--- src/rtl/serial_logic16.sv ---
// serial_logic16: bit-serial 16-bit bitwise logic unit (AND/OR/XOR/NAND).
// Operands are latched on an input handshake and processed one bit per clock,
// LSB first, through a single shared 1-bit gate. The result is presented
// behind a valid/ready handshake.
// Optional feature macro: SERIAL_LOGIC_FLAGS_EN adds the zr/ng result flags.
module serial_logic16 #(
  parameter int unsigned WIDTH = 16
) (
  input  logic             clk,
  input  logic             rst_n,
  input  logic             in_valid,
  output logic             in_ready,
  input  logic [WIDTH-1:0] x,
  input  logic [WIDTH-1:0] y,
  input  logic [1:0]       op,
  output logic             out_valid,
  input  logic             out_ready,
  output logic [WIDTH-1:0] out
`ifdef SERIAL_LOGIC_FLAGS_EN
  ,
  output logic             zr,
  output logic             ng
`endif
);

  localparam int unsigned CNT_W = $clog2(WIDTH + 1);

  localparam logic [1:0] S_IDLE = 2'd0;
  localparam logic [1:0] S_RUN  = 2'd1;
  localparam logic [1:0] S_DONE = 2'd2;

  localparam logic [1:0] OP_AND  = 2'b00;
  localparam logic [1:0] OP_OR   = 2'b01;
  localparam logic [1:0] OP_XOR  = 2'b10;

  logic [1:0]       state;
  logic [1:0]       next_state;
  logic [WIDTH-1:0] xs;
  logic [WIDTH-1:0] ys;
  logic [WIDTH-1:0] res;
  logic [1:0]       op_q;
  logic [CNT_W-1:0] cnt;

  logic             bit_c;
  logic             accept_c;
  logic             last_c;
  logic             handoff_c;
  logic [WIDTH-1:0] res_next_c;

  // Shared 1-bit gate plus the handshake/terminal-count decodes
  always_comb begin
    bit_c = 1'b0;
    case (op_q)
      OP_AND:  bit_c = xs[0] & ys[0];
      OP_OR:   bit_c = xs[0] | ys[0];
      OP_XOR:  bit_c = xs[0] ^ ys[0];
      default: bit_c = ~(xs[0] & ys[0]);
    endcase
    res_next_c = {bit_c, res[WIDTH-1:1]};
    accept_c   = (state == S_IDLE) && in_valid;
    last_c     = (state == S_RUN) && (cnt == CNT_W'(WIDTH - 1));
    handoff_c  = (state == S_DONE) && out_valid && out_ready;
  end

  // State register
  always_ff @(posedge clk or negedge rst_n) begin
    if (!rst_n) begin
      state <= S_IDLE;
    end else begin
      state <= next_state;
    end
  end

  // Next-state logic
  always_comb begin
    next_state = state;
    case (state)
      S_IDLE: if (accept_c)  next_state = S_RUN;
      S_RUN:  if (last_c)    next_state = S_DONE;
      S_DONE: if (handoff_c) next_state = S_IDLE;
      default:               next_state = S_IDLE;
    endcase
  end

  // Operand shift registers, result accumulator and bit counter
  always_ff @(posedge clk or negedge rst_n) begin
    if (!rst_n) begin
      xs   <= '0;
      ys   <= '0;
      res  <= '0;
      op_q <= 2'b00;
      cnt  <= '0;
    end else if (accept_c) begin
      xs   <= x;
      ys   <= y;
      res  <= '0;
      op_q <= op;
      cnt  <= '0;
    end else if (state == S_RUN) begin
      xs   <= xs >> 1;
      ys   <= ys >> 1;
      res  <= res_next_c;
      cnt  <= cnt + CNT_W'(1);
    end
  end

  // Registered handshake outputs; out_valid rises one clock after DONE entry
  always_ff @(posedge clk or negedge rst_n) begin
    if (!rst_n) begin
      in_ready  <= 1'b1;
      out_valid <= 1'b0;
    end else if (accept_c) begin
      in_ready  <= 1'b0;
    end else if (handoff_c) begin
      in_ready  <= 1'b1;
      out_valid <= 1'b0;
    end else if (state == S_DONE) begin
      out_valid <= 1'b1;
    end
  end

  // Result register, loaded with the final bit on the RUN->DONE edge
  always_ff @(posedge clk or negedge rst_n) begin
    if (!rst_n) begin
      out <= '0;
    end else if (last_c) begin
      out <= res_next_c;
    end
  end

`ifdef SERIAL_LOGIC_FLAGS_EN
  // Zero/negative flags captured alongside the result
  always_ff @(posedge clk or negedge rst_n) begin
    if (!rst_n) begin
      zr <= 1'b0;
      ng <= 1'b0;
    end else if (last_c) begin
      zr <= (res_next_c == '0);
      ng <= res_next_c[WIDTH-1];
    end
  end
`endif

endmodule

--- config.mk ---
export PLATFORM = ihp-sg13g2
export DESIGN_NAME = serial_logic16
export DESIGN_NICKNAME = d
export VERILOG_FILES = /design/src/rtl/serial_logic16.sv
export SDC_FILE = /design/constraint.sdc
export NUM_CORES = 1
export LEC_CHECK = 0
export BUFFER_PORTS_ARGS = -buffer_cell sg13g2_buf_2
export CORE_AREA = 20 20 130 133
export CTS_CLUSTER_SIZE = 8
export DETAILED_ROUTE_END_ITERATION = 8
export DIE_AREA = 0 0 150 153
export GPL_ROUTABILITY_DRIVEN = 0
export PLACE_DENSITY = 0.79
export SETUP_SLACK_MARGIN = 0.3
export SYNTH_ARGS = -nofsm -noshare
export SYNTH_HDL_FRONTEND = slang
export SYNTH_SLANG_ARGS = --single-unit
--- constraint.sdc ---
create_clock -name clk -period 0.95 [get_ports clk]
set_input_delay 0.1425 -clock clk [delete_from_list [all_inputs] [get_ports clk]]
set_output_delay 0.1425 -clock clk [all_outputs]
set_load 0.03 [all_outputs]
--- ihp-sg13g2_excerpts/config.mk ---
# Excerpt of ihp-sg13g2/config.mk
# A value set with ?= is a default, which the design's own settings replace.
export DONT_USE_CELLS += \
sg13g2_lgcp_1 \
sg13g2_sighold \
sg13g2_slgcp_1 \
sg13g2_dfrbp_2
export IO_PLACER_V ?= Metal2
export IO_PLACER_H ?= Metal3
export CORE_MARGIN ?= 17.5
export PLACE_DENSITY ?= 0.65
export MIN_ROUTING_LAYER    ?= Metal2
export MAX_ROUTING_LAYER    ?= Metal5
--- ihp-sg13g2_excerpts/tech.lef ---
# Excerpt of ihp-sg13g2/lef/sg13g2_tech.lef
LAYER Metal2
  TYPE ROUTING ;
  DIRECTION VERTICAL ;
  PITCH 0.48 ;
  WIDTH 0.20 ;
END Metal2
LAYER Metal3
  TYPE ROUTING ;
  DIRECTION HORIZONTAL ;
  PITCH 0.42 ;
  WIDTH 0.20 ;
END Metal3
LAYER Metal4
  TYPE ROUTING ;
  DIRECTION VERTICAL ;
  PITCH 0.48 ;
  WIDTH 0.20 ;
END Metal4
LAYER Metal5
  TYPE ROUTING ;
  DIRECTION HORIZONTAL ;
  PITCH 0.42 ;
  WIDTH 0.20 ;
END Metal5
# Excerpt of ihp-sg13g2/lef/sg13g2_stdcell.lef
SITE CoreSite
  CLASS CORE ;
  SIZE 0.48 BY 3.78 ;
END CoreSite
--- ihp-sg13g2_excerpts/setRC.tcl ---
# Excerpt of ihp-sg13g2/setRC.tcl
# kohm/um and pF/um, for estimates until the routed wires are extracted.
set_layer_rc -layer Metal2 -resistance 2.53519E-03 -capacitance 1.69121E-04
set_layer_rc -layer Metal3 -resistance 1.54329E-03 -capacitance 1.82832E-04
set_layer_rc -layer Metal4 -resistance 6.31424E-04 -capacitance 1.66454E-04
set_layer_rc -layer Metal5 -resistance 6.84051E-04 -capacitance 8.57431E-05
set_wire_rc -signal -resistance 2.07259E-03 -capacitance 1.73072E-04
set_wire_rc -clock -resistance 2.48603E-03 -capacitance 1.44812E-04
--- ihp-sg13g2_excerpts/cells.lib ---
/* Parts of the Liberty data used for synthesis and timing (excerpt, values as in the source).
   Cells: for some kinds of gate, the type with the most total area after synthesis of the first
   run. It also covers part of the worst setup path after layout of the first run. Some of that
   path's arcs have their delay table, with only the index points near the path's slews and loads.
   Where several tables fit an arc's edges, the slowest sets its delay; tables that set no delay on
   this path are left out. Further tables are examples, with their first few index points only.
   Other cells, attributes and tables are omitted. */
/* ihp-sg13g2/lib/sg13g2_stdcell_typ_1p20V_25C.lib */
library (sg13g2_stdcell_typ_1p20V_25C) {
  delay_model : table_lookup;
  capacitive_load_unit (1,pf);
  leakage_power_unit : "1pW";
  time_unit : "1ns";
  voltage_unit : "1V";
  nom_temperature : 25;
  nom_voltage : 1.2;
  operating_conditions (sg13g2_stdcell_typ_1p20V_25C) {
    process : 1;
    temperature : 25;
    voltage : 1.2;
  }
  lu_table_template (TIMING_DELAY_7x7ds1) {
    variable_1 : input_net_transition;
    variable_2 : total_output_net_capacitance;
  }
  power_lut_template (passive_POWER_7x1ds1) {
    variable_1 : input_transition_time;
  }
  cell (sg13g2_a22oi_1) {
    area : 10.8486;
    cell_leakage_power : 138.865;
    pin (Y) {
      direction : "output";
      function : "!((A1*A2)+(B1*B2))";
    }
    pin (A1) {
      direction : "input";
      capacitance : 0.00310361;
      rise_capacitance : 0.00308057;
      fall_capacitance : 0.00312665;
    }
    pin (A2) {
      direction : "input";
      capacitance : 0.00309569;
      rise_capacitance : 0.00314706;
      fall_capacitance : 0.00304433;
    }
    pin (B1) {
      direction : "input";
      capacitance : 0.00303787;
      rise_capacitance : 0.00317505;
      fall_capacitance : 0.0029007;
    }
    pin (B2) {
      direction : "input";
      capacitance : 0.00301539;
      rise_capacitance : 0.00307879;
      fall_capacitance : 0.002952;
    }
  }
  cell (sg13g2_buf_8) {
    area : 23.5872;
    pin (X) {
      direction : "output";
      function : "A";
      timing () {
        related_pin : "A";
        timing_sense : positive_unate;
        timing_type : combinational;
        cell_rise (TIMING_DELAY_7x7ds1) {
          index_1 ("0.0186, 0.0966, 0.174");
          index_2 ("0.001, 0.1872");
          values ( \
            "0.0558704, 0.128711", \
            "0.0936785, 0.167695", \
            "0.118276, 0.194256" \
          );
        }
      }
    }
    pin (A) {
      direction : "input";
      capacitance : 0.00856578;
      rise_capacitance : 0.00870885;
      fall_capacitance : 0.00842272;
    }
  }
  cell (sg13g2_dfrbpq_1) {
    area : 48.9888;
    cell_leakage_power : 510.516;
    pin (Q) {
      direction : "output";
      function : "IQ";
      timing () {
        related_pin : "CLK";
        timing_sense : non_unate;
        timing_type : rising_edge;
        cell_rise (TIMING_DELAY_7x7ds1) {
          index_1 ("0.0186, 0.0966");
          index_2 ("0.001, 0.0234, 0.039");
          values ( \
            "0.156312, 0.221556, 0.264872", \
            "0.193883, 0.259702, 0.303134" \
          );
        }
      }
    }
    pin (CLK) {
      direction : "input";
      capacitance : 0.00276968;
      rise_capacitance : 0.00296935;
      fall_capacitance : 0.00253673;
      internal_power () {
        rise_power (passive_POWER_7x1ds1) {
          index_1 ("0.0186, 0.0966");
          values ( \
            "0.0110468, 0.0106605" \
          );
        }
      }
    }
    pin (D) {
      direction : "input";
      capacitance : 0.00141962;
      rise_capacitance : 0.00140953;
      fall_capacitance : 0.00142972;
    }
    pin (RESET_B) {
      direction : "input";
      capacitance : 0.00508666;
      rise_capacitance : 0.00509659;
      fall_capacitance : 0.00507838;
    }
    ff (IQ,IQN) {
      clear : "RESET_B'";
      clocked_on : "CLK";
      next_state : "D";
    }
  }
  cell (sg13g2_mux2_1) {
    area : 18.144;
    cell_leakage_power : 246.339;
    pin (X) {
      direction : "output";
      function : "(!S*A0)+(S*A1)";
      timing () {
        related_pin : "S";
        timing_sense : negative_unate;
        timing_type : combinational;
        when : "(A0 * !A1)";
        cell_fall (TIMING_DELAY_7x7ds1) {
          index_1 ("0.0186, 0.0966");
          index_2 ("0.001, 0.0234");
          values ( \
            "0.138607, 0.204684", \
            "0.171992, 0.237997" \
          );
        }
      }
    }
    pin (A0) {
      direction : "input";
      capacitance : 0.00278055;
      rise_capacitance : 0.00282301;
      fall_capacitance : 0.00273808;
    }
    pin (A1) {
      direction : "input";
      capacitance : 0.00288461;
      rise_capacitance : 0.0029269;
      fall_capacitance : 0.00284232;
    }
    pin (S) {
      direction : "input";
      capacitance : 0.00505031;
      rise_capacitance : 0.00509659;
      fall_capacitance : 0.00500403;
    }
  }
  cell (sg13g2_nand3_1) {
    area : 9.072;
    pin (Y) {
      direction : "output";
      function : "!(A*B*C)";
      timing () {
        related_pin : "C";
        timing_sense : negative_unate;
        timing_type : combinational;
        cell_fall (TIMING_DELAY_7x7ds1) {
          index_1 ("0.0186, 0.0966");
          index_2 ("0.001, 0.0234");
          values ( \
            "0.0571511, 0.192513", \
            "0.0828929, 0.223763" \
          );
        }
      }
    }
    pin (A) {
      direction : "input";
      capacitance : 0.00287977;
      rise_capacitance : 0.00291574;
      fall_capacitance : 0.0028438;
    }
    pin (B) {
      direction : "input";
      capacitance : 0.00300949;
      rise_capacitance : 0.00311491;
      fall_capacitance : 0.00290407;
    }
    pin (C) {
      direction : "input";
      capacitance : 0.00297917;
      rise_capacitance : 0.00310025;
      fall_capacitance : 0.00285809;
    }
  }
  cell (sg13g2_nor2_2) {
    area : 10.8864;
    pin (Y) {
      direction : "output";
      function : "!(A+B)";
      timing () {
        related_pin : "B";
        timing_sense : negative_unate;
        timing_type : combinational;
        cell_rise (TIMING_DELAY_7x7ds1) {
          index_1 ("0.0186, 0.0966");
          index_2 ("0.001, 0.0234, 0.039");
          values ( \
            "0.0310609, 0.0993172, 0.144975", \
            "0.0515849, 0.133242, 0.179925" \
          );
        }
      }
    }
    pin (A) {
      direction : "input";
      capacitance : 0.00580332;
      rise_capacitance : 0.0057576;
      fall_capacitance : 0.00584904;
    }
    pin (B) {
      direction : "input";
      capacitance : 0.00560432;
      rise_capacitance : 0.00575112;
      fall_capacitance : 0.00545751;
    }
  }
  cell (sg13g2_or3_1) {
    area : 12.7008;
    pin (X) {
      direction : "output";
      function : "(A+B+C)";
      timing () {
        related_pin : "C";
        timing_sense : positive_unate;
        timing_type : combinational;
        cell_fall (TIMING_DELAY_7x7ds1) {
          index_1 ("0.0186, 0.0966");
          index_2 ("0.001, 0.0234");
          values ( \
            "0.11264, 0.18736", \
            "0.141305, 0.216676" \
          );
        }
      }
    }
    pin (A) {
      direction : "input";
      capacitance : 0.00259423;
      rise_capacitance : 0.00260481;
      fall_capacitance : 0.00258366;
    }
    pin (B) {
      direction : "input";
      capacitance : 0.00252763;
      rise_capacitance : 0.00256438;
      fall_capacitance : 0.00249088;
    }
    pin (C) {
      direction : "input";
      capacitance : 0.00240308;
      rise_capacitance : 0.00249939;
      fall_capacitance : 0.00230678;
    }
  }
}
* Word level (Yosys, flattened, before mapping)
Cells that the tools add are included.
** Storage, ports and cells
- ROM bits :: 0
- Register bits :: 75
- Logic and storage cells :: 51
- Input port bits :: 38
- Output and inout port bits :: 18
- Latch bits :: 0
- Memories :: 0
- RAM bits :: 0
** Cells by class
- Equality and inequality tests :: 8
- Mux-type cells :: 17
- Shift operators :: 0
- Add/subtract/negate cells :: 1
- Magnitude comparators :: 0
- Bitwise gates (word level) :: 5
- Reduce and logical (&&, ||, !) cells :: 11
- Multiply operators :: 0
- Div/mod/pow operators :: 0
** Operator list (count)
- $mux W16 :: 6
- $mux W5 :: 2
- $mux W2 :: 3
- $ne A2 B2 Y1 const B :: 3
- $pmux W2 S3 :: 1
- $reduce_bool A2 Y1 :: 3
- $add A5 B1 Y5 const B :: 1
- $eq A5 B4 Y1 const B :: 1
- $eq A2 B1 Y1 const B :: 2
- $eq A2 B2 Y1 const B :: 2
- $logic_and A1 B1 Y1 :: 4
- $logic_not A2 Y1 :: 2
- $mux W1 :: 4
- $pmux W1 S3 :: 1
- $reduce_and A3 Y1 :: 1
- $not A1 Y1 :: 2
- $reduce_and A2 Y1 :: 1
- $and A1 B1 Y1 :: 1
- $or A1 B1 Y1 :: 1
- $xor A1 B1 Y1 :: 1

* Logic depth before layout (Yosys ltp)
Gate-level depths: netlist of the first run.
- Depth in word-level cells :: 5
- Gate-level depth with buffers :: 7
- Mapped depth without buffers :: 4

* Least setup slack after synthesis of the first run
No wires, ideal clock.
- Path kind :: reg-to-reg
- Start :: reg cnt[0]
- End :: reg out[10]
- Stages on the path, launching flop included :: 7
- Path buffers :: 2
- Path slack :: -0.012 ns
- Arrival :: 0.840 ns
- Period minus slack after synthesis :: 0.962 ns
- Data required time :: 0.828 ns
- Cells stage by stage :: dfrbpq_1 -> nand3_1 -> or3_1 -> nor2_2 -> buf_8 -> buf_16 -> mux2_1
** On the way
- Word-level cells in the longest chain between the ends :: 2
** RTL lines
- start: declaration :: RTL line 42 : logic [CNT_W-1:0] cnt;
- start signal: assignment :: RTL line 103 : cnt <= cnt + CNT_W'(1);
- $eq A5 B4 Y1 :: RTL line 61 : last_c = (state == S_RUN) && (cnt == CNT_W'(WIDTH - 1));
- $logic_and A1 B1 Y1 :: RTL line 61
- end signal: assignment :: RTL line 127 : out <= res_next_c;
- end: declaration :: RTL line 18 : output logic [WIDTH-1:0] out
No other way between the ends.
A chain may end at the register's enable or synchronous reset.

* Final worst setup path of the first run
- Start :: reg cnt[3]
- End :: reg out[9]
Same word-level chain as after synthesis.

* Cells and area after synthesis of the first run, for the excerpt's cell types
** Cells by type
- dfrbpq_1 :: count 74, area of all instances 3625.2 um^2
- a22oi_1 :: count 78, area of all instances 846.2 um^2
- mux2_1 :: count 19, area of all instances 344.7 um^2
- buf_8 :: count 1, area of all instances 23.6 um^2
- or3_1 :: count 1, area of all instances 12.7 um^2
- nor2_2 :: count 1, area of all instances 10.9 um^2
- nand3_1 :: count 1, area of all instances 9.1 um^2
- other types (21) :: count 115, area of all instances 1005.2 um^2
- total :: count 290, area of all instances 5877.5 um^2

* Slew, load and delay along the final worst setup path of the first run
Loads are pin plus wire capacitance. Wire resistance can move a delay away from a plain table lookup.
** Launch
- Path kind :: reg-to-reg
- Clock arrival at the launching flip-flop :: 0.3273 ns
** Arcs
- dfrbpq_1 :: timing arc CLK to Q, edges rise to rise, input wire delay 0.0000 ns, input slew 0.0331 ns, load capacitance 0.0070 pF, arc delay 0.1808 ns
- nand3_1 :: timing arc C to Y, edges rise to fall, input wire delay 0.0000 ns, input slew 0.0387 ns, load capacitance 0.0072 pF, arc delay 0.1014 ns
- or3_1 :: timing arc C to X, edges fall to fall, input wire delay 0.0000 ns, input slew 0.0814 ns, load capacitance 0.0101 pF, arc delay 0.1662 ns
- nor2_2 :: timing arc B to Y, edges fall to rise, input wire delay 0.0001 ns, input slew 0.0544 ns, load capacitance 0.0282 pF, arc delay 0.1289 ns
- buf_8 :: timing arc A to X, edges rise to rise, input wire delay 0.0002 ns, input slew 0.1319 ns, load capacitance 0.0556 pF, arc delay 0.1264 ns
- mux2_1 :: timing arc S to X, edges rise to fall, input wire delay 0.0012 ns, input slew 0.0436 ns, load capacitance 0.0051 pF, arc delay 0.1613 ns
** End of the path
- Arrival :: 1.1937 ns
- Data required time :: 1.1604 ns
- Path slack :: -0.0333 ns

==> impl_metrics.tcl, run 1 <==
set metrics [dict create \
    min_period_over_period_pct 104 \
    final-max-slew-violation-count 0 \
    tapCellCount 0 \
    arrival_ps 1190 \
    grt_pass1_vias 2803 \
    coreArea_um2 12000 \
    drt_first_iter_violations 258 \
    worst_clock_skew_ps 12.7 \
    drive_gt1_share_pct 33.0 \
    clk_pin_slew_ps 40 \
    layout_commonest_cell "a22oi_1" \
    dieArea_um2 23000 \
    crit_type "reg -> reg" \
    cts_sinks 74 \
    finalHoldViolations 0 \
    yosysWarnings 1 \
    antenna_found_initial 0 \
    power_density_nw_per_um2 1570 \
    routed_wl_mm 12.1 \
    die_y_um 153 \
    detail_route.wl_per_cell_um 26.9 \
    numCtsBuffers 17 \
    synth_area_um2 5880 \
    setup_tns_ps -308 \
    track_usage_pct 7.04 \
    fin_crit_ps 983 \
    crit_fanout 8 \
    synth.avg_cell_area_um2 20.3 \
    num_rows 29 \
    clk_latency_ps 340 \
    ys_ff_latch 74 \
    drv_fanout 1 \
    grt_overflow 0 \
    final_util_pct 67.8 \
    grt_start_max_net_pins 17 \
    port_buffers 55 \
    status "finished with violations" \
    min_path_type "in -> reg" \
    fmax_mhz 1020 \
    num_vias 2798 \
    max_slew_margin_pct 90.9 \
    violations "fanout limit, setup timing" \
    dp.cells 384 \
    end_kind "flop" \
    stdcell_count 448 \
    rsz0062_at_grt "true" \
    htreeDepth 4 \
    avgViaCountPerCell 6.25 \
    required_ps 1160 \
    initial_core_util_pct 49.0 \
    clockBufferDepth 2 \
    die_x_um 150 \
    final_antenna_net_count 0 \
    dp_slack_ps -108 \
    diodes 0 \
    setup_slack_ps -33.3 \
    p_leak_nw 316 \
    cap_violations 0 \
    start_kind "flop" \
    finalNetCount 475 \
    syn_inst 290 \
    io_pins 56 \
    hpwl_mm 8.32 \
    cts_tree "built" \
    worstMarginPinSlew_ps 229 \
    dr.pass1.iters 4 \
    synth.distinct_cells 28 \
    drc 0 \
    rr_worst_depth 5 \
    yosysSeqAreaShare_pct 61.7 \
    hold_depth 3 \
    synth_nets 328 \
    cts_root_buf "buf_4" \
    setup_viol 15 \
    grt_pass1_wl_mm 18.4 \
    area_growth_pct 38.4 \
    final_cell_mix "a22oi_1, buf_2, buf_8" \
    ir_worst_vdd_v 0.0180 \
]
metal layers:
| layer | vias up | global-route usage, % | routed length [µm] |
|---|---|---|---|
| Metal1 | 1449 | - | - |
| Metal2 | 1256 | 18.7 | 6800 |
| Metal3 | 93 | 10.3 | 4740 |
| Metal4 | 0 | 0.0789 | 528 |
| Metal5 | - | 0 | 0 |
layout make-up:
class	instances	area [µm²]
fillers	557	3860
flip-flops and latches	74	3660
repair buffers	152	1970
multi-input cells	172	1920
clock buffers	24	443
inverters	20	114
clock inverters	6	32.7
synthesized netlist by cell type (all sizes together):
master	instances	area (µm²)
a21o	3	38.1
a21oi	2	18.1
a22oi	78	846
and3	1	12.7
buf	24	250
dfrbpq	74	3630
inv	20	109
mux2	19	345
nand2	7	50.8
nand2b	4	41.7
nand3	1	9.07
nand3b	1	12.7
nand4	1	10.9
nor2	6	47.2
nor2b	3	30.8
nor3	4	36.3
nor4	2	21.8
o21ai	37	336
or2	1	9.07
or3	1	12.7
xor2	1	14.5
worst max-delay path, stage by stage (launching register included):
cell and delay [ps]:
dfrbpq_1 180, nand3_1 100, or3_1 170, nor2_2 130, buf_8 130, mux2_1 160
repair_timing:
| action | 4_1_cts | 5_1_grt |
|---|---|---|
| setup buffers | 18 | 9 |
| resized for setup | 65 | 33 |
| setup endpoints to repair | 91 | 92 |
| hold endpoints to repair | 1 | 6 |
| pin swaps | 6 | 9 |
| hold buffers | 1 | 6 |
stage by stage:
step	power (mW)	area [µm²]	hold WS, ps
finish	12.7	8140	18.9
global route	13.3	8140	7.33
CTS	12.3	7750	0.155
detailed placement	9.38	6810	304
global placement	9.26	6810	295
floorplan	8.43	6030	240
path summary, 6_finish.rpt:
kind | startpoint | to | slack, ps
setup / recovery | cnt[3] | out[9] | -30
hold / removal | y[12] | ys[12] | 20
setup reg to reg | cnt[3] | out[9] | -30
hold reg to reg | res[1] | res[1] | 310
max in group asynchronous | rst_n | ys[0] | 590
min in group asynchronous | rst_n | ys[15] | 40
registers in the layout, summed over array words and instances, names as in the netlist:
signal and count:
xs 16, op_q 2, res 15, out_valid 1
out 16, cnt 5, state 2, ys 16
in_ready 1
logic make-up (layout without fill, tap and decap cells):
kind of cell | count (synthesis) | in the layout | share of synthesized area (%)
compound gates | 120 | 120 | 21.1
flops | 74 | 74 | 61.7
buf+inv | 44 | 202 | 6.11
simple gates | 32 | 32 | 5.03
mux | 19 | 19 | 5.87
xor+xnor | 1 | 1 | 0.247
where the power goes:
part	total, mW	internal [mW]	switching, mW
sequential	6.56	5.96	0.607
clock	2.23	1.37	0.862
combinational	3.95	2.22	1.73
total	12.7	9.54	3.20
(Power assumes the default switching activity.)
==> run 2, diff against run 1 <==
--- a/config.mk
+++ b/config.mk
@@ -6,10 +6,10 @@
 export NUM_CORES = 1
 export LEC_CHECK = 0
 export BUFFER_PORTS_ARGS = -buffer_cell sg13g2_buf_2
-export CORE_AREA = 20 20 130 133
+export CORE_AREA = 20 20 136 127
 export CTS_CLUSTER_SIZE = 8
 export DETAILED_ROUTE_END_ITERATION = 8
-export DIE_AREA = 0 0 150 153
+export DIE_AREA = 0 0 156 147
 export GPL_ROUTABILITY_DRIVEN = 0
 export PLACE_DENSITY = 0.79
 export SETUP_SLACK_MARGIN = 0.3
==> run 2 against run 1 <==
  * The flow still finishes with violations (fanout limit, setup timing)
  * First-iteration DRC count is 11% lower
  * Via count is 6.8% higher
  * Final cell count is 0.67% higher
  * Largest cell class unchanged
  * Global-route usage is 0.48 points higher
  * Largest power group unchanged
  * Critical path type unchanged
  * Core utilization is 1.6 points higher
  * Clock skew is 7.5 ps lower
  * Combinational power is 9.1% higher
  * Setup slack worse by 92 ps
  * Die area hardly changed
  * Sequential share of layout area is 0.30 points lower
  * Non-clock buffer count is 1 higher
  * Clock power is 2% higher
==> impl_metrics.tcl, run 2 (same netlist as run 1, synthesis figures left out) <==
set metrics [dict create \
    drc 0 \
    grt_pass1_vias 2884 \
    port_buffers 55 \
    numCtsBuffers 17 \
    rsz0062_at_grt "true" \
    r2r-start "state[0]" \
    hpwl_mm 8.42 \
    final-max-slew-violation-count 0 \
    grt_overflow 0 \
    use_metal2_pct 20.4 \
    htreeDepth 4 \
    min_period_over_period_pct 113 \
    r2r-end "cnt[1]" \
    p_leak_nw 308 \
    layout_commonest_cell "a22oi_1" \
    die_y_um 147 \
    routed_wl_mm 13.5 \
    area_growth_pct 39.3 \
    finalNetCount 476 \
    fin_crit_ps 1080 \
    worst_clock_skew_ps 5.17 \
    coreArea_um2 11800 \
    grt_pass1_wl_mm 19.3 \
    timing.hold.ws_ps 17.7 \
    hp-start "x[9]" \
    postLayoutCellArea_um2 8190 \
    finalHoldViolations 0 \
    stdcell_count 451 \
    status "finished with violations" \
    end_kind "flop" \
    clockBufferDepth 2 \
    p_switching_mw 3.43 \
    cts_root_buf "buf_4" \
    p_seq_share_pct 50.1 \
    required_ps 1150 \
    worstMarginPinSlew_ps 248 \
    ir_worst_vdd_v 0.0157 \
    diodes 0 \
    drv_fanout 1 \
    avgViaCountPerCell 6.62 \
    setup_slack_ps -125 \
    clk_pin_slew_ps 40 \
    p_comb_share_pct 32.7 \
    pwr-share-clk_pct 17.2 \
    antenna_found_initial 0 \
    start_kind "flop" \
    cts_tree "built" \
    hold_depth 3 \
    crit_fanout 5 \
    num_vias 2987 \
    crit_type "reg -> reg" \
    grt_start_max_net_pins 17 \
    arrival_ps 1270 \
    top_regs "out: 16 flops, xs: 16 flops, ys: 16 flops" \
    rr_worst_depth 7 \
    max_slew_margin_pct 90.1 \
    p_sw_share_pct 26.0 \
    io_pins 56 \
    die_x_um 156 \
    drive_gt1_share_pct 31.9 \
    setup_viol 41 \
    detail_route.wl_per_cell_um 29.9 \
    placed_area_um2 6790 \
    cap_violations 0 \
    dr.pass1.iters 4 \
    tapCellCount 0 \
    track_usage_pct 7.52 \
    p_int_mw 9.75 \
    num_rows 27 \
    top_usage_layer "Metal2" \
    dieArea_um2 22900 \
    min_path_type "in -> reg" \
    final_cell_mix "a22oi_1, buf_1, buf_2" \
    clk_latency_ps 330 \
    final_antenna_net_count 0 \
    use_metal3_pct 10.7 \
    min_to "xs[9]" \
    drt_first_iter_violations 229 \
    dp.cells 380 \
    initial_core_util_pct 49.8 \
    power_density_nw_per_um2 1610 \
    cts_sinks 74 \
    grt_use_metal4_pct 0.160 \
    violations "fanout limit, setup timing" \
    fmax_mhz 930 \
    r2r_slack_ps -130 \
]
-- run 2: changes by cell type in the layout (fill, tap and decap cells not counted) --
cell           change
buf_1              +9
buf_8              -6
buf_16             +4
buf_2              -2
dlygate4sd3_1      -2
-- run 2: layout make-up --
class / instances / area, µm²
clock buffers: 26 / 457
clock inverters: 6 / 32.7
fillers: 500 / 3610
inverters: 20 / 114
multi-input cells: 172 / 1920
flip-flops and latches: 74 / 3660
repair buffers: 153 / 2010
-- run 2: critical path, stage by stage (launching register included) --
cell,delay [ps]
dfrbpq_2,210
buf_8,90
nor2b_2,200
buf_1,130
buf_2,90
buf_1,90
nand2_2,60
o21ai_1,90
-- run 2: what timing repair did --
action | 4_1_cts | 5_1_grt
endpoints found under the hold margin | 2 | 3
endpoints found under the setup margin | 92 | 92
hold buffers | 2 | 3
setup buffers | 18 | 16
resized for setup | 66 | 31
pin swaps | 2 | 40
-- run 2: per-layer routing --
layer   part of all wire (%)  routed length (µm)
Metal5                  0.19                  25
Metal4                   6.9                 928
Metal3                    41                5490
Metal2                    52                7020
-- run 2: through the flow --
stage / worst slack, ps / utilization (%) / power [mW] / setup TNS [ps]
final: -125 / 69.4 / 13.2 / -2480
after global routing: -174 / 69.4 / 13.7 / -4470
after CTS: -65.8 / 65.9 / 12.4 / -2020
after detailed placement: -105 / 57.5 / 9.45 / -3330
after global placement: -73.3 / 57.5 / 9.29 / -2250
after floorplan: 16.7 / - / 8.43 / 0
-- run 2: power by group through the flow --
stage	registers (mW)	clock network, mW	logic (mW)
6_report	6.60	2.27	4.31
2_1_floorplan	6.61	0	1.82
3_3_place_gp	6.44	0	2.86
3_5_place_dp	6.47	0	2.97
4_1_cts	6.54	2.28	3.60
5_1_grt	6.69	2.42	4.62
-- run 2: how the worst max path moves through the flow --
stage              from      end  slack, ps  cells after the start
6_report       state[0]   cnt[1]       -130                      7
4_1_cts        state[1]  out[12]        -70                      5
2_1_floorplan    cnt[1]  out[10]         20                      6
3_5_place_dp   state[1]  out[12]       -110                      5
3_3_place_gp   state[1]    ys[3]        -70                      6
5_1_grt        state[0]   cnt[1]       -170                      7
==> run 3, diff against run 2 <==
==> constraint.sdc (replaced) <==
create_clock -name clk -period 0.95 [get_ports clk]
set_input_delay 0.19 -clock clk [delete_from_list [all_inputs] [get_ports clk]]
set_output_delay 0.19 -clock clk [all_outputs]
set_load 0.03 [all_outputs]
==> run 3 against run 2 <==
  * Register-to-register slack better by 20 ps
  * Worst hold slack better by 48 ps
  * Clock skew grew 2.4 ps
  * The run still ends with fanout limit, setup timing unresolved
  * Clock power hardly changed
  * Final cell count grew 0.22%
  * Sequential share of layout area is 2.1 points lower
  * Maximum frequency rose by 2.3%
  * Combinational power increased by 10%
  * Flip-flop and latch count stayed put
  * Setup slack better by 24 ps
  * Cell area increased by 5.0%
  * Routed wire length increased by 12%
==> impl_metrics.tcl, run 3 (same netlist as run 1, synthesis figures left out) <==
set metrics [dict create \
    hpwl_mm 8.31 \
    io_pins 56 \
    power_density_nw_per_um2 1590 \
    die_x_um 156 \
    drc 0 \
    clk_latency_ps 330 \
    filler_cell_count 442 \
    finalHoldViolations 0 \
    fmax_mhz 951 \
    dr.pass1.iters 5 \
    tapCellCount 0 \
    drv_fanout 1 \
    p_comb_share_pct 34.7 \
    layout_commonest_cell "a22oi_1" \
    pwr-share-clk_pct 16.7 \
    p_seq_share_pct 48.5 \
    crit_type "reg -> reg" \
    die_y_um 147 \
    p_int_mw 9.98 \
    min_path_type "in -> reg" \
    grt_overflow 0 \
    p_switching_mw 3.65 \
    dp.cells 381 \
    num_vias 3176 \
    total_power_mw 13.6 \
    p_leak_nw 302 \
    antenna_found_initial 0 \
    num_rows 27 \
    arrival_ps 1260 \
    timing.hold.ws_ps 65.4 \
    postLayoutCellArea_um2 8600 \
    violations "fanout limit, setup timing" \
    top_regs "out: 16 flops, xs: 16 flops, ys: 16 flops" \
    grt_pass1_wl_mm 21.0 \
    final_antenna_net_count 0 \
    fin_crit_ps 1050 \
    setup_slack_ps -101 \
    final-max-slew-violation-count 0 \
    status "finished with violations" \
    required_ps 1160 \
    clk_pin_slew_ps 30 \
    setup_tns_ps -2370 \
    start_kind "flop" \
    detail_route.wl_per_cell_um 33.4 \
    cts_root_buf "buf_4" \
    grt_start_max_net_pins 17 \
    dieArea_um2 22900 \
    area_growth_pct 46.3 \
    grt_pass1_vias 3073 \
    cts_sinks 74 \
    max_slew_margin_pct 90.9 \
    crit_fanout 2 \
    drt_first_iter_violations 323 \
    avgViaCountPerCell 7.03 \
    coreArea_um2 11800 \
    stdcell_count 452 \
    initial_core_util_pct 49.8 \
    routed_wl_mm 15.1 \
    final_cell_mix "a22oi_1, buf_8, buf_1" \
    cap_violations 0 \
    clockBufferDepth 2 \
    numCtsBuffers 17 \
    port_buffers 55 \
    setup_viol 52 \
    drive_gt1_share_pct 35.6 \
    track_usage_pct 8.12 \
    finalNetCount 478 \
    rsz0062_at_grt "true" \
    worstMarginPinSlew_ps 228 \
    p_sw_share_pct 26.8 \
    ir_worst_vdd_v 0.0200 \
    htreeDepth 4 \
    cts_tree "built" \
    end_kind "flop" \
    worst_clock_skew_ps 7.58 \
    diodes 0 \
    min_period_over_period_pct 111 \
    placed_area_um2 6820 \
    ctsHoldBuffers 0 \
]
-- run 3: cell types whose count changed in the layout (fill, tap and decap cells not counted), sizes merged --
cell	change
buf	+6
dlygate4sd3	-5
-- run 3: stage by stage --
step                utilization [%]  setup WS [ps]
finish                         72.9           -101
global route                   72.9           -151
CTS                            70.4          -49.1
detailed placement             57.8          -36.3
global placement               57.7          -19.2
floorplan                         -           16.7
-- run 3: worst max-delay path, stage by stage (launching register included) --
cell,delay [ps]
dfrbpq_2,190
nand3_1,100
buf_1,90
buf_1,70
buf_2,80
buf_1,60
buf_1,70
buf_1,60
buf_1,70
nor3_2,80
nor2_2,40
-- run 3: cell type report --
| cell class | count | area [µm²] | share of cell area, % |
|---|---|---|---|
| inverter | 20 | 127 | 1.48 |
| timing repair buffer | 155 | 2390 | 27.8 |
| clock inverter | 6 | 32.7 | 0.380 |
| multi-input combinational | 172 | 1940 | 22.5 |
| clock buffer | 25 | 450 | 5.23 |
| sequential | 74 | 3670 | 42.6 |
-- run 3: layer usage --
metal   global-route usage, %  wire (µm)
Metal2                   21.3       7730
Metal3                   12.1       6090
Metal4                  0.180       1250
Metal5                      0         21
-- run 3: worst paths after layout --
| path | startpoint | endpoint | slack, ps | depth (start not counted) |
|---|---|---|---|---|
| max in group asynchronous | rst_n | op_q[1] | 340 | 4 |
| max reg2reg | cnt[3] | state[0] | -100 | 10 |
| min reg2reg | xs[15] | xs[15] | 300 | 2 |
| min | op[0] | op_q[0] | 70 | 2 |
| min in group asynchronous | rst_n | out[2] | 120 | 1 |
| max | cnt[3] | state[0] | -100 | 10 |
-- run 3: repair_timing --
item / in CTS / in global routing
resized for setup: 111 / 18
pin swaps: 39 / 30
setup endpoints to repair: 92 / 92
setup buffers: 28 / 12
-- run 3: power by group through the flow --
| stage | Clock (mW) | Sequential, mW | Combinational [mW] |
|---|---|---|---|
| 2_1_floorplan | 0 | 6.61 | 1.82 |
| 3_3_place_gp | 0 | 6.43 | 2.83 |
| 3_5_place_dp | 0 | 6.46 | 2.94 |
| 4_1_cts | 2.27 | 6.53 | 4.10 |
| 5_1_grt | 2.40 | 6.71 | 5.05 |
| 6_report | 2.28 | 6.62 | 4.74 |
